## src/rtl/vga_plot_arbiter.sv

```systemverilog
// Sole driver of the vga_adapter write port: round-robin burst arbitration between pixel
// requesters, plus a background-copy engine that sweeps a full-screen ROM image.
module vga_plot_arbiter #(
    parameter int NREQ  = 3,
    parameter int XW    = 9,
    parameter int YW    = 8,
    parameter int CW    = 12,
    parameter int SCR_W = 320,
    parameter int SCR_H = 240,
    parameter int AW    = 17
) (
    input  logic                 clk,
    input  logic                 resetn,
    input  logic [NREQ-1:0]      req,
    input  logic [NREQ-1:0]      last,
    input  logic [NREQ*XW-1:0]   req_x,
    input  logic [NREQ*YW-1:0]   req_y,
    input  logic [NREQ*CW-1:0]   req_c,
    output logic [NREQ-1:0]      gnt,
    input  logic                 bg_start,
    input  logic                 bg_sel,
    output logic [AW-1:0]        rom_addr,
    input  logic [CW-1:0]        rom_q_b,
    input  logic [CW-1:0]        rom_q_t,
    output logic                 bg_busy,
    output logic                 bg_done,
    output logic [XW-1:0]        x,
    output logic [YW-1:0]        y,
    output logic [CW-1:0]        colour,
    output logic                 plot
);

    localparam int IW = (NREQ > 1) ? $clog2(NREQ) : 1;
    localparam logic [AW-1:0] LAST_ADDR = AW'(SCR_W * SCR_H - 1);
    localparam logic [XW-1:0] LAST_X    = XW'(SCR_W - 1);

    typedef enum logic [1:0] {IDLE, BURST, BG_RUN, BG_FLUSH} state_t;

    state_t          state, state_next;
    logic [IW-1:0]   rr_ptr, owner, pick, cand;
    logic            pick_valid;
    logic            bg_pend, sel_q, flush_cnt;
    logic            bg_take, accept, accept_last;
    logic [XW-1:0]   bx;
    logic [YW-1:0]   by;
    logic [AW-1:0]   addr;
    logic            s1_valid, s1_last, s2_valid, s2_last, out_last;
    logic [XW-1:0]   s1_x, s2_x;
    logic [YW-1:0]   s1_y, s2_y;

    // First requester strictly after rr_ptr in cyclic order, so the last owner goes last.
    always_comb begin
        pick       = '0;
        pick_valid = 1'b0;
        cand       = '0;
        for (int k = 1; k <= NREQ; k++) begin
            cand = IW'((int'(rr_ptr) + k) % NREQ);
            if (!pick_valid && req[cand]) begin
                pick       = cand;
                pick_valid = 1'b1;
            end
        end
    end

    // A start request is ignored while a copy is already running or draining.
    assign bg_take     = bg_start && (state != BG_RUN) && (state != BG_FLUSH);
    assign accept      = (state == BURST) && req[owner];
    assign accept_last = accept && last[owner];

    always_comb begin
        state_next = state;
        case (state)
            IDLE: begin
                if (bg_pend || bg_start)
                    state_next = BG_RUN;
                else if (pick_valid)
                    state_next = BURST;
            end
            BURST:    if (accept_last) state_next = IDLE;
            BG_RUN:   if (addr == LAST_ADDR) state_next = BG_FLUSH;
            BG_FLUSH: if (flush_cnt) state_next = IDLE;
            default:  state_next = IDLE;
        endcase
    end

    always_ff @(posedge clk or negedge resetn) begin
        if (!resetn) begin
            state     <= IDLE;
            rr_ptr    <= IW'(NREQ - 1);
            owner     <= '0;
            gnt       <= '0;
            bg_pend   <= 1'b0;
            sel_q     <= 1'b0;
            bg_busy   <= 1'b0;
            bg_done   <= 1'b0;
            flush_cnt <= 1'b0;
            bx        <= '0;
            by        <= '0;
            addr      <= '0;
            rom_addr  <= '0;
        end else begin
            state   <= state_next;
            bg_done <= out_last;
            if (bg_take)
                sel_q <= bg_sel;
            if (bg_take)
                bg_busy <= 1'b1;
            else if (out_last)
                bg_busy <= 1'b0;

            case (state)
                IDLE: begin
                    bg_pend   <= 1'b0;
                    flush_cnt <= 1'b0;
                    bx        <= '0;
                    by        <= '0;
                    addr      <= '0;
                    if (state_next == BURST) begin
                        owner <= pick;
                        gnt   <= NREQ'(1) << pick;
                    end
                end
                BURST: begin
                    if (bg_take)
                        bg_pend <= 1'b1;
                    if (accept_last) begin
                        rr_ptr <= owner;
                        gnt    <= '0;
                    end
                end
                BG_RUN: begin
                    // Running address counter keeps addr == by*SCR_W + bx without a multiplier.
                    rom_addr <= addr;
                    addr     <= addr + 1'b1;
                    if (bx == LAST_X) begin
                        bx <= '0;
                        by <= by + 1'b1;
                    end else begin
                        bx <= bx + 1'b1;
                    end
                end
                BG_FLUSH: flush_cnt <= 1'b1;
                default: ;
            endcase
        end
    end

    // Coordinates trail the issued address by the ROM latency plus the output register.
    always_ff @(posedge clk or negedge resetn) begin
        if (!resetn) begin
            s1_valid <= 1'b0;
            s1_last  <= 1'b0;
            s1_x     <= '0;
            s1_y     <= '0;
            s2_valid <= 1'b0;
            s2_last  <= 1'b0;
            s2_x     <= '0;
            s2_y     <= '0;
            out_last <= 1'b0;
            x        <= '0;
            y        <= '0;
            colour   <= '0;
            plot     <= 1'b0;
        end else begin
            s1_valid <= (state == BG_RUN);
            s1_last  <= (state == BG_RUN) && (addr == LAST_ADDR);
            s1_x     <= bx;
            s1_y     <= by;
            s2_valid <= s1_valid;
            s2_last  <= s1_last;
            s2_x     <= s1_x;
            s2_y     <= s1_y;
            out_last <= s2_last;
            if (s2_valid) begin
                x      <= s2_x;
                y      <= s2_y;
                colour <= sel_q ? rom_q_b : rom_q_t;
                plot   <= 1'b1;
            end else if (accept) begin
                x      <= req_x[int'(owner)*XW +: XW];
                y      <= req_y[int'(owner)*YW +: YW];
                colour <= req_c[int'(owner)*CW +: CW];
                plot   <= 1'b1;
            end else begin
                plot   <= 1'b0;
            end
        end
    end

endmodule

```

## config.mk

```make
export PLATFORM = asap7
export DESIGN_NAME = vga_plot_arbiter
export DESIGN_NICKNAME = d
export VERILOG_FILES = /design/src/rtl/vga_plot_arbiter.sv
export SDC_FILE = /design/constraint.sdc
export NUM_CORES = 1
export LEC_CHECK = 0
export BUFFER_PORTS_ARGS = -buffer_cell BUFx2_ASAP7_75t_R
export CELL_PAD_IN_SITES_DETAIL_PLACEMENT = 0
export CELL_PAD_IN_SITES_GLOBAL_PLACEMENT = 1
export CORE_AREA = 1 1 15.8 16
export CORNER = BC
export CTS_BUF_LIST = BUFx16f_ASAP7_75t_R
export DETAILED_ROUTE_END_ITERATION = 8
export DIE_AREA = 0 0 16.8 17
export HOLD_SLACK_MARGIN = 8.0
export PLACE_DENSITY_LB_ADDON = 0.15
export SLEW_MARGIN = 10
export SYNTH_ARGS = -nofsm -noshare
export SYNTH_HDL_FRONTEND = slang
export SYNTH_SLANG_ARGS = --single-unit
```

## constraint.sdc

```tcl
# times in ps, capacitances in fF
create_clock -name clk -period 540 [get_ports clk]
set_input_delay 54 -clock clk [delete_from_list [all_inputs] [get_ports clk]]
set_output_delay 54 -clock clk [all_outputs]
set_load 5 [all_outputs]
```

==> results by stage, run 1 <==
Routing:
- For this block, the routed nets add up to approximately 2.2 mm of wire.
- After the first detailed-routing iteration, the DRC count stood at ~230.
- The M3 layer wire length in the routed design is around 970 µm.
- After detailed routing, the average wire length per cell comes to slightly below 2 µm.
- Once detail routing completed, the nets flagged for antenna violations numbered 0.
- For this run, design rule violations remaining after detail routing come to 0.
- The via count of the routed design is 7425.
- The number of optimization iterations in the first detailed-route pass is 4.
- The routed wire length on M4 is between 200 and 250 µm.
- After detailed routing, the wire length on M2 is about 940 µm.
- After detailed routing, the number of vias per cell comes to between 6 and 7.

Synthesis:
- The number of warnings reported in the yosys synthesis log is 1.
- Sequential cells were found to cover between 50% and 60% of the synthesized design area.
- The total of flip-flops plus latches after synthesis is around 130.
- The cell area after technology mapping is around 100 µm².
- The mean instance size in the synthesized netlist is around 0.14 µm².
- The largest area contributor in the synthesized netlist is DFFASRHQNx1_ASAP7_75t_R.
- The number of different library cells in the post-synthesis netlist is 42.
- By area the synthesized netlist is led by DFFASRHQNx1_ASAP7_75t_R (50%), AO21x1_ASAP7_75t_R (5.8%), INVx1_ASAP7_75t_R (5.1%).
- Summed over its instances, the top area cell type makes up between 50% and 60% of the synthesized netlist area.
- The cell count after synthesis came out at 700.

Setup path:
- On the worst path, the slowest cell contributes a delay of 104 ps.
- The buffers plus inverters on the worst setup path is 1.
- The worst setup path is captured at a flip-flop.
- The destination of the worst register-to-register timing path is x[3]$_DFFE_PN0P_.
- The worst setup path is launched from a flip-flop.
- Data on the critical path arrives at its endpoint at roughly 340 ps.
- For the worst setup path, the data required time is between 500 and 600 ps.
- Among all stages on the critical path, the largest delay is contributed by DFFASRHQNx1_ASAP7_75t_R.
- Traced cell by cell, the critical path runs through INVx1, AND3x1, AO21x2, AO21x1, OA211x2.
- The category of the critical setup timing path is reg2reg.
- The worst register-to-register path begins at owner[1]$_DFFE_PN0P_.
- Along the worst path, the maximum fanout reaches 35.
- The cell family contributing the most delay on the critical path is compound AO/OA/AOI/OAI gates.
- For flop-to-flop paths, the worst setup slack is 230 ps.
- Counting cells, the worst reg-to-reg path comes to 5.

Clocking:
- Clock tree synthesis found a total of between 100 and 150 sinks.
- TritonCTS built the clock tree.
- The maximum buffer depth of the clock tree is 2.
- Gates resized during post-CTS repair numbered 0.
- Post-CTS timing repair inserted 0 buffers for setup.
- The hold-fix buffer count after cts is 0.
- The H-tree generated during clock tree synthesis spans 4 levels.
- The clock transition at the register clock pins on the worst setup and hold paths after CTS is between 9 and 10 ps.
- The clock reaches the later pin of the worst-skew pair after 49 ps.
- The tree is rooted in a BUFx16f_ASAP7_75t_R.
- The number of buffers added by the clock tree synthesis step is 17.

STA:
- Setup repair after global routing left no endpoint under its margin.
- Between clock sinks in the finished design, the worst skew comes to ~5.3 ps.
- Across all hold checks on the routed design, the worst slack comes to 9.880 ps.
- The post-route fraction of the period consumed by the critical path is 57.35%.
- The final setup TNS is 0 ps.
- The final hold violation count was 0.
- In this run the tightest slew margin relative to its limit is 15.75%.
- The worst path needs approximately 310 ps of the cycle, external delays included.
- The setup violation total in the final timing report is 0.
- The count of pins over their slew limit is 0.
- The top achievable clock speed is approximately 3.2 GHz.
- For the pin with the worst max-slew slack, the measured transition is roughly 270 ps.

Die:
- In this run the vertical extent of the chip is 17 µm.
- The row count is 55.
- From left edge to right edge, the die measures about 17 µm.
- The starting density of the core is 46.09%.
- The die footprint is between 200 and 300 µm².
- The core footprint is roughly 220 µm².
- The I/O pin count is roughly 170.

Cells and area:
- The number of antenna diodes in the final layout is 0.
- At the end of the flow, the number of nets in the layout was around 1100.
- In the layout the commonest cells are BUFx2_ASAP7_75t_R (171), DFFASRHQNx1_ASAP7_75t_R (134), TIEHIx1_ASAP7_75t_R (134).
- The utilization after layout is just under 60%.
- The post-route netlist has 35.21% of its cells at a drive strength greater than 1.
- From synthesis to final layout, the design area changed by 25.10%.
- For this run, the number of standard cells in the final layout without fillers is 1107.
- The leading cell type in the layout, fill and taps excluded is BUFx2_ASAP7_75t_R.

GRT:
- The total congestion overflow after global routing is 0.
- The largest net degree at the start of global routing is between 70 and 80.
- The wire length of the first global-routing pass is around 3.5 mm.
- The number of global-route vias before repair is ~6800.
- The total global-route track usage is 9.379%.

Power:
- The static leakage power is about 61 nW.
- After layout, the design draws a total of 1.479 mW.
- The worst vdd rail ir drop is 4.101 mV.
- For this design the ratio of total power to cell area is 11720 nW/µm².

Placed design:
- In this run the tool buffered the top-level ports with between 150 and 200 buffer cells.
- The congestion estimate from routability-driven global placement came to around 0.55.
- The placed wire-length estimate is ~1.6 mm.
- The cell count after placement is between 1000 and 1500.

Outcome:
- The run finished with clean final reports.

Flow run:
- The tool flagged a number of max-cap violations equal to 0.

Worst hold path:
- The worst min-delay path class is in2async.
-- worst register-to-register path, stage by stage, from the launching register on --
cell and delay [ps]:
DFFASRHQNx1_ASAP7_75t_R 104, INVx1_ASAP7_75t_R 29, AND3x1_ASAP7_75t_R 26, AO21x2_ASAP7_75t_R 19, AO21x1_ASAP7_75t_R 71, OA211x2_ASAP7_75t_R 43
-- where the power goes --
part / internal, mW / total, mW / switching, mW
sequential: 0.394 / 0.465 / 0.0713
combinational: 0.250 / 0.524 / 0.274
clock: 0.302 / 0.490 / 0.188
total: 0.946 / 1.48 / 0.533
-- synthesized netlist by cell type, drive strengths merged --
library cell and n:
AND2 58, AND3 22, AND4 5, AND5 3, AO21 71, AO22 25, AO221 12, AO32 3
AOI21 14, AOI211 1, AOI22 2, AOI221 2, BUF 46, DFFASRHQN 134, INV 119, MAJ 1
NAND2 29, NAND3 2, NOR2 15, OA21 26, OA211 29, OA22 1, OA33 6, OAI21 10
OAI22 3, OR2 7, OR3 21, OR4 22, OR5 5, TIEHI 1, XNOR2 3, XOR2 2
-- cell families (layout without fill, tap and decap cells) --
| kind of cell | Yosys count | count (layout) | synth area share [%] |
|---|---|---|---|
| simple gates | 189 | 189 | 17.25 |
| compound gates | 205 | 205 | 22.61 |
| xor+xnor | 5 | 5 | 0.8091 |
| fa+ha+maj | 1 | 1 | 0.1300 |
| flops | 134 | 134 | 50.34 |
| other cells | 1 | 134 | 0.04335 |
| buf+inv | 165 | 329 | 8.814 |
-- stage by stage --
step / area [µm²] / setup WS [ps]
2_1_floorplan: 106.7 / 334.8
3_3_place_gp: 119.3 / 239.6
3_5_place_dp: 119.5 / 235.9
4_1_cts: 126.2 / 231.5
5_1_grt: 126.2 / 216.8
6_report: 126.2 / 230.3
-- routing by layer --
layer	track usage, %	part of all wire (%)
M2	24.43	43
M3	16.66	44
M4	2.571	9.3
M5	2.898	3.8
M6	0	0
M7	0	0
-- registers in the layout, indices dropped and copies added (netlist names), 2 cells and up --
name / count
y: 8
s2_y: 8
gnt: 3
x: 9
addr: 17
colour: 12
owner: 2
bx: 9
s1_x: 9
rom_addr: 17
rr_ptr: 2
s1_y: 8
s2_x: 9
by: 8
state: 2
-- area by class of cell --
| cell class | instances | area [µm²] |
|---|---|---|
| tap | 110 | 3.208 |
| inverter | 119 | 5.234 |
| timing repair buffer | 178 | 13.25 |
| multi-input combinational | 400 | 41.17 |
| tie | 134 | 5.861 |
| fill | 1241 | 92.69 |
| sequential | 134 | 50.80 |
| clock buffer | 17 | 5.453 |
| clock inverter | 15 | 1.254 |
-- how the worst max path moves through the flow --
stage                         start                    to  slack [ps]  cells past startpoint
2_1_floorplan   addr[0]$_DFFE_PN0P_  addr[11]$_DFFE_PN0P_         335                      5
3_3_place_gp   owner[1]$_DFFE_PN0P_      y[2]$_DFFE_PN0P_         240                      5
3_5_place_dp   owner[1]$_DFFE_PN0P_      y[4]$_DFFE_PN0P_         236                      5
4_1_cts        owner[1]$_DFFE_PN0P_      x[3]$_DFFE_PN0P_         232                      5
5_1_grt        owner[1]$_DFFE_PN0P_      y[6]$_DFFE_PN0P_         217                      5
6_report       owner[1]$_DFFE_PN0P_      x[3]$_DFFE_PN0P_         230                      5
No activity file was read; power rests on OpenSTA's default activity.
==> inputs of run 2 (changes only) <==
CORE_AREA = 1 1 16.3 16.5   (was 1 1 15.8 16)
DIE_AREA = 0 0 17.3 17.5   (was 0 0 16.8 17)
clock period = 303 ps   (was 540 ps; I/O delays follow)
==> results by stage, run 2 (same netlist as run 1, synthesis figures left out) <==
Outcome:
- The run finished with clean final reports.

Placed design:
- The placer's final routability congestion estimate is 0.5471 (-0.18%).
- The count of input and output buffers is 172 (unchanged).
- The cell area after placement is 120.3 µm² (+0.61%).
- The post-placement worst setup slack is 57.07 ps (-178.9 ps).
- The placed wire-length estimate was 1.627 mm (+4.6%).
- The cell count after placement is 1088 (+1.2%).

Cells and area:
- The leading cell type in the layout, fill and taps excluded is BUFx2_ASAP7_75t_R.
- The register area is 50.80 µm² (unchanged).
- The final non-filler cell area is 127.2 µm² (+0.77%).
- The layout net count is 1120 (+1.4%).
- The combined area of the multi-input logic cells is 41.17 µm² (unchanged).
- The number of antenna cells inserted was 0 (unchanged).
- Leaving out fill and tap cells, the most frequent cells in the layout are BUFx2_ASAP7_75t_R (177), DFFASRHQNx1_ASAP7_75t_R (134), TIEHIx1_ASAP7_75t_R (134).
- The area growth from synthesis to layout is 26.07%.
- The largest registers in the layout are addr (17), rom_addr (17), colour (12).
- The share of final-layout standard cells stronger than drive strength 1 was 36.00% (+0.80 points).
- The number of standard cells in the final layout excluding fillers is 1125 (+1.6%).
- The utilization after layout is 54.28% (-3.4 points).
- The number of fill cells in the layout is 1297 (+4.5%).

Die:
- The row count is 57 (+3.6%).
- The vertical extent of the die came to 17.50 µm (+2.9%).
- The I/O pin count is 173 (unchanged).
- The die footprint is 302.8 µm² (+6.0%).
- The starting density of the core is 43.06% (-3.0 points).
- The core footprint is 234.4 µm² (+7.1%).
- The die boundary width came to 17.30 µm (+3.0%).

Routing:
- The number of nets still failing antenna checks after routing is 0 (unchanged).
- The via count of the routed design was 7599 (+2.3%).
- The remaining routing DRC violations is 0 (unchanged).
- The post-detailed-route via-to-cell ratio is 6.755 (+0.71%).
- The number of optimization iterations in the first detailed-route pass is 4 (unchanged).
- The final wirelength was 2.272 mm (+3.5%).
- The initial DRC count is 206 (-12%).
- The final routed wire length divided by cell count was 2.020 µm (+1.8%).

GRT:
- The wire length of the first global-routing pass is 3.579 mm (+3.4%).
- The largest net degree at the start of global routing is 46 (-39%).
- The number of global-route vias before repair was 6918 (+2.1%).
- The total global-route track usage is 9.089% (-0.29 points).
- The total congestion overflow after global routing is 0 (unchanged).

Flow run:
- The max capacitance violation total is 0 (unchanged).

Setup path:
- The required time of the critical path is 333 ps (-236 ps).
- The category of the critical setup timing path is reg2reg.
- The capturing element type of the critical path is a flip-flop.
- The arrival time of data at the critical path endpoint is 279 ps (-60 ps).
- The largest driver fanout on the critical path is 28 (-20%).
- The worst setup path is launched from a flip-flop.

Clocking:
- The number of buffers added by the clock tree synthesis step is 17 (unchanged).
- The maximum buffer depth of the clock tree was 2 (unchanged).
- The latest clock arrival within the worst-skew pair is 48 ps (about the same).
- The H-tree depth reported by CTS is 4 (unchanged).
- The number of clock sinks came to 134 (unchanged).
- The TritonCTS clock tree is done.
- The post-CTS setup repair buffer count is 0 (unchanged).
- The cell sitting at the root of the clock tree is a BUFx16f_ASAP7_75t_R.
- The clock transition at the register clock pins on the worst setup and hold paths after CTS is 11 ps (+2 ps).

STA:
- The top achievable clock speed was 4.022 GHz (+25%).
- The post-route worst hold slack came to 5.601 ps (-4.280 ps).
- The setup violation total in the final timing report is 0 (unchanged).
- The worst-case headroom to the max-slew limit was 53.50% (+38 points).
- The count of pins over their slew limit is 0 (unchanged).
- The final hold violation count was 0 (unchanged).
- Setup repair after global routing left no endpoint under its margin.
- The smallest setup slack after layout was 54.34 ps (-176.0 ps).
- The actual transition at the worst max-transition pin is 148.8 ps (-120.8 ps).
- The maximum clock skew at final layout is 6.262 ps (+0.9187 ps).
- The final setup TNS is 0 ps (unchanged).
- The clock period minus final worst setup slack is 248.7 ps (-61.04 ps).
- The post-route fraction of the period consumed by the critical path is 82.07% (+25 points).

Power:
- The total power divided by cell area was 20520 nW/µm² (+75%).
- The static leakage power is 61.78 nW (+1.1%).
- The final total power is 2.611 mW (+77%).
- The worst vdd rail ir drop came to 8.205 mV (+100%).

Worst hold path:
- The worst min-delay path class is in2async.
-- run 2: changes by cell type in the layout (fill, tap and decap cells not counted), sizes merged --
cell,delta
INV,-1
BUF,+15
-- run 2: layout make-up --
cell class / count / share of cell area, %
Multi-Input combinational cell: 400 / 32.37
Inverter: 119 / 4.115
Tap cell: 114 / 2.613
Clock buffer: 17 / 4.287
Timing Repair Buffer: 193 / 11.24
Sequential cell: 134 / 39.93
Clock inverter: 14 / 0.8367
Tie cell: 134 / 4.607
-- run 2: metal layers --
layer	part of all wire, %	global-route usage, %	wire, µm	vias to the layer above
M1	-	-	-	2849
M2	42	22.76	944	4197
M3	46	16.92	1042	458
M4	8.8	2.617	199	95
M5	3.8	2.589	86	0
M6	0	0	0	0
M7	0	0	0	-
-- run 2: where the power goes --
group / internal (mW) / total [mW] / switching, mW
clock: 0.532 / 0.854 / 0.322
sequential: 0.701 / 0.814 / 0.113
combinational: 0.440 / 0.943 / 0.503
total: 1.67 / 2.61 / 0.937
-- run 2: path summary, 6_finish.rpt --
path,from,to,slack [ps],cells past startpoint
worst max-delay path,state[1]$_DFF_PN0_,y[5]$_DFFE_PN0P_,54,4
worst min-delay path,resetn,bx[4]$_DFFE_PN0P_,6,2
worst max register to register,state[1]$_DFF_PN0_,y[5]$_DFFE_PN0P_,54,4
max in group asynchronous,resetn,bx[6]$_DFFE_PN0P_,197,3
min in group clk,rom_q_t[0],colour[0]$_DFFE_PN0P_,15,4
worst min register to register,s1_y[0]$_DFF_PN0_,s2_y[0]$_DFF_PN0_,29,1
-- run 2: critical path, stage by stage (launching register included) --
cell and delay (ps):
DFFASRHQNx1_ASAP7_75t_R 64, BUFx3_ASAP7_75t_R 29, AND2x2_ASAP7_75t_R 24, AO21x1_ASAP7_75t_R 68, OA211x2_ASAP7_75t_R 37
-- run 2: timing repair --
| item | 4_1_cts | 5_1_grt |
|---|---|---|
| hold endpoints to repair | 38 | 0 |
| resized for setup | 0 | 0 |
| hold buffers | 6 | 0 |
==> inputs of run 3 (changes only) <==
CORE_AREA = 1 1 17 17.2   (was 1 1 16.3 16.5)
DIE_AREA = 0 0 18 18.2   (was 0 0 17.3 17.5)
clock period = 220 ps   (was 303 ps; I/O delays follow)
==> results by stage, run 3 (same netlist as run 1, synthesis figures left out) <==
Outcome:
- The flow ran to the end, and the final reports show no timing, DRC or antenna violations.

Routing:
- The number of optimization iterations in the first detailed-route pass is 4 (unchanged).
- The remaining routing DRC violations is 0 (unchanged).
- The final routed wire length divided by cell count was 2.046 µm (+1.3%).
- The initial DRC count is 196 (-4.9%).
- The post-detailed-route via-to-cell ratio is 6.667 (-1.3%).
- The final wirelength is 2.373 mm (+4.4%).
- The via count of the routed design is 7734 (+1.8%).
- The number of nets still failing antenna checks after routing is 0 (unchanged).

Clocking:
- The clock root buffer master is BUFx16f_ASAP7_75t_R.
- The post-cts sizing count is 0 (unchanged).
- The latest clock arrival within the worst-skew pair is 50 ps (+2 ps).
- The H-tree depth reported by CTS is 4 (unchanged).
- The number of buffers added by the clock tree synthesis step is 17 (unchanged).
- The TritonCTS clock tree is done.
- The clock transition at the register clock pins on the worst setup and hold paths after CTS is 9 ps (-2 ps).
- The number of clock sinks is 134 (unchanged).
- The maximum buffer depth of the clock tree is 2 (unchanged).

STA:
- The clock period minus final worst setup slack is 205.3 ps (-43.34 ps).
- The actual transition at the worst max-transition pin is 117.2 ps (-31.59 ps).
- Setup repair after global routing left no endpoint under its margin.
- The worst-case headroom to the max-slew limit is 63.38% (+9.9 points).
- The post-route worst hold slack was 9.832 ps (+4.232 ps).
- The smallest setup slack after layout is 14.69 ps (-39.66 ps).
- The count of pins over their slew limit is 0 (unchanged).
- The post-route fraction of the period consumed by the critical path came to 93.32% (+11 points).
- The top achievable clock speed is 4.871 GHz (+21%).
- The setup violation total in the final timing report is 0 (unchanged).
- The maximum clock skew at final layout came to 8.203 ps (+1.941 ps).
- The final setup TNS was 0 ps (unchanged).
- The final hold violation count was 0 (unchanged).

Cells and area:
- The number of standard cells in the final layout excluding fillers was 1160 (+3.1%).
- In the layout the commonest cells are BUFx2_ASAP7_75t_R (183), DFFASRHQNx1_ASAP7_75t_R (134), TIEHIx1_ASAP7_75t_R (134).
- The leading cell type in the layout, fill and taps excluded is BUFx2_ASAP7_75t_R.
- The share of final-layout standard cells stronger than drive strength 1 came to 37.91% (+1.9 points).
- The largest registers in the layout are addr (17), rom_addr (17), colour (12).
- The area growth from synthesis to layout is 29.29%.
- The layout net count came to 1150 (+2.7%).
- The number of fill cells in the layout was 1395 (+7.6%).
- The final non-filler cell area was 130.5 µm² (+2.6%).
- The utilization after layout is 51.41% (-2.9 points).
- The number of antenna cells inserted came to 0 (unchanged).

Power:
- The cell-internal power is 2.374 mW (+42%).
- The switching fraction of total power came to 35.60% (-0.31 points).
- The net switching power figure is 1.312 mW (+40%).
- The final total power is 3.686 mW (+41%).
- The worst vdd rail ir drop came to 12.52 mV (+53%).
- The logic gate share of total power is 39.1% (+3.0 points).
- The static leakage power was 65.88 nW (+6.6%).
- The total power divided by cell area is 28250 nW/µm² (+38%).
- The share of total power in sequential cells was 29.0% (-2.2 points).
- The clock network power share is 31.9% (-0.8 points).

Setup path:
- The signal on the critical path passes through OR4x1, OR5x1, AOI21x1, AND5x1, AO21x2.
- The worst-case register-to-register setup slack is 15 ps (-40 ps).
- The gate family responsible for the most delay along the worst path is simple AND/OR/NAND/NOR gates.
- The startpoint identified for the worst register-to-register timing path is bx[3]$_DFFE_PN0P_.
- The endpoint identified for the worst register-to-register timing path is by[7]$_DFFE_PN0P_.
- The worst setup path is of the reg2reg kind.
- The required time of the critical path is 253 ps (-80 ps).
- The capturing element type of the critical path is a flip-flop.
- The largest driver fanout on the critical path is 5 (-82%).
- The worst setup path is launched from a flip-flop.
- The buffers plus inverters on the worst setup path is 0 (-1).
- On the critical path, the stage with the largest delay is an instance of DFFASRHQNx1_ASAP7_75t_R.
- The arrival time of data at the critical path endpoint is 238 ps (-41 ps).
- The maximum cell stage delay along the critical path is 44 ps (-24 ps).
- The depth of the most critical reg-to-reg path is 5 (+1).

Placed design:
- The cell count after placement is 1116 (+2.6%).
- The post-placement worst setup slack came to 19.58 ps (-37.49 ps).
- The count of input and output buffers was 172 (unchanged).
- The placer's final routability congestion estimate is 0.5593 (+2.2%).
- The cell area after placement is 123.1 µm² (+2.3%).
- The placed wire-length estimate is 1.712 mm (+5.2%).

Die:
- The core footprint was 253.8 µm² (+8.3%).
- The die boundary width is 18 µm (+4.0%).
- The row count is 59 (+3.5%).
- The vertical extent of the die is 18.20 µm (+4.0%).
- The I/O pin count is 173 (unchanged).
- The starting density of the core came to 39.76% (-3.3 points).
- The die footprint is 327.6 µm² (+8.2%).

GRT:
- The number of global-route vias before repair came to 7321 (+5.8%).
- The total congestion overflow after global routing was 0 (unchanged).
- The total global-route track usage is 8.833% (-0.26 points).
- The largest net degree at the start of global routing came to 59 (+28%).
- The wire length of the first global-routing pass is 3.715 mm (+3.8%).

Flow run:
- The max capacitance violation total came to 0 (unchanged).

Worst hold path:
- The worst min-delay path class is in2async.
[run 3: changes by cell type in the layout (fill, tap and decap cells not counted), sizes merged]
cell  delta
BUF     +30
INV      +1
[run 3: how the worst max path moves through the flow]
stage                         startpoint              endpoint  slack [ps]  cells past startpoint
global route        owner[0]$_DFFE_PN0P_      x[4]$_DFFE_PN0P_           8                      6
floorplan            addr[0]$_DFFE_PN0P_  addr[11]$_DFFE_PN0P_          15                      5
finish                 bx[3]$_DFFE_PN0P_     by[7]$_DFFE_PN0P_          15                      5
CTS                 owner[0]$_DFFE_PN0P_      x[2]$_DFFE_PN0P_          16                      6
detailed placement  owner[0]$_DFFE_PN0P_      x[6]$_DFFE_PN0P_          20                      6
global placement    owner[0]$_DFFE_PN0P_      y[3]$_DFFE_PN0P_          20                      6
[run 3: worst register-to-register path: cells and delay by family, from the launching register on]
family | cells | stage delay [ps]
simple gates | 3 | 113
flops | 1 | 44
compound gates | 2 | 31
[run 3: layer usage]
metal | share of wire [%] | track usage [%] | wire, µm | up-vias
M7 | 0 | 0 | 0 | -
M6 | 0 | 0 | 0 | 0
M5 | 3.1 | 2.275 | 74 | 0
M4 | 9.7 | 2.690 | 229 | 90
M3 | 46 | 17.05 | 1099 | 432
M2 | 41 | 21.44 | 970 | 4302
M1 | - | - | - | 2910
[run 3: power groups by stage]
stage	Sequential (mW)	Combinational [mW]	Clock, mW
floorplan	1.09	1.09	0
global placement	1.08	1.43	0
detailed placement	1.08	1.43	0
CTS	1.07	1.45	1.19
global route	1.08	1.51	1.22
finish	1.07	1.44	1.17
[run 3: final cells by class]
type,instances,area (µm²),area share (%)
clock buffers,17,5.453,4.180
well taps,118,3.441,2.637
inverters,119,5.234,4.012
repair buffers,223,17.42,13.35
clock inverters,15,1.079,0.8270
flip-flops and latches,134,50.80,38.94
multi-input cells,400,41.17,31.56
tie cells,134,5.861,4.493
[run 3: what timing repair did]
action,in CTS,in global routing
hold buffers,12,0
setup buffers,0,0
endpoints found under the hold margin,34,0
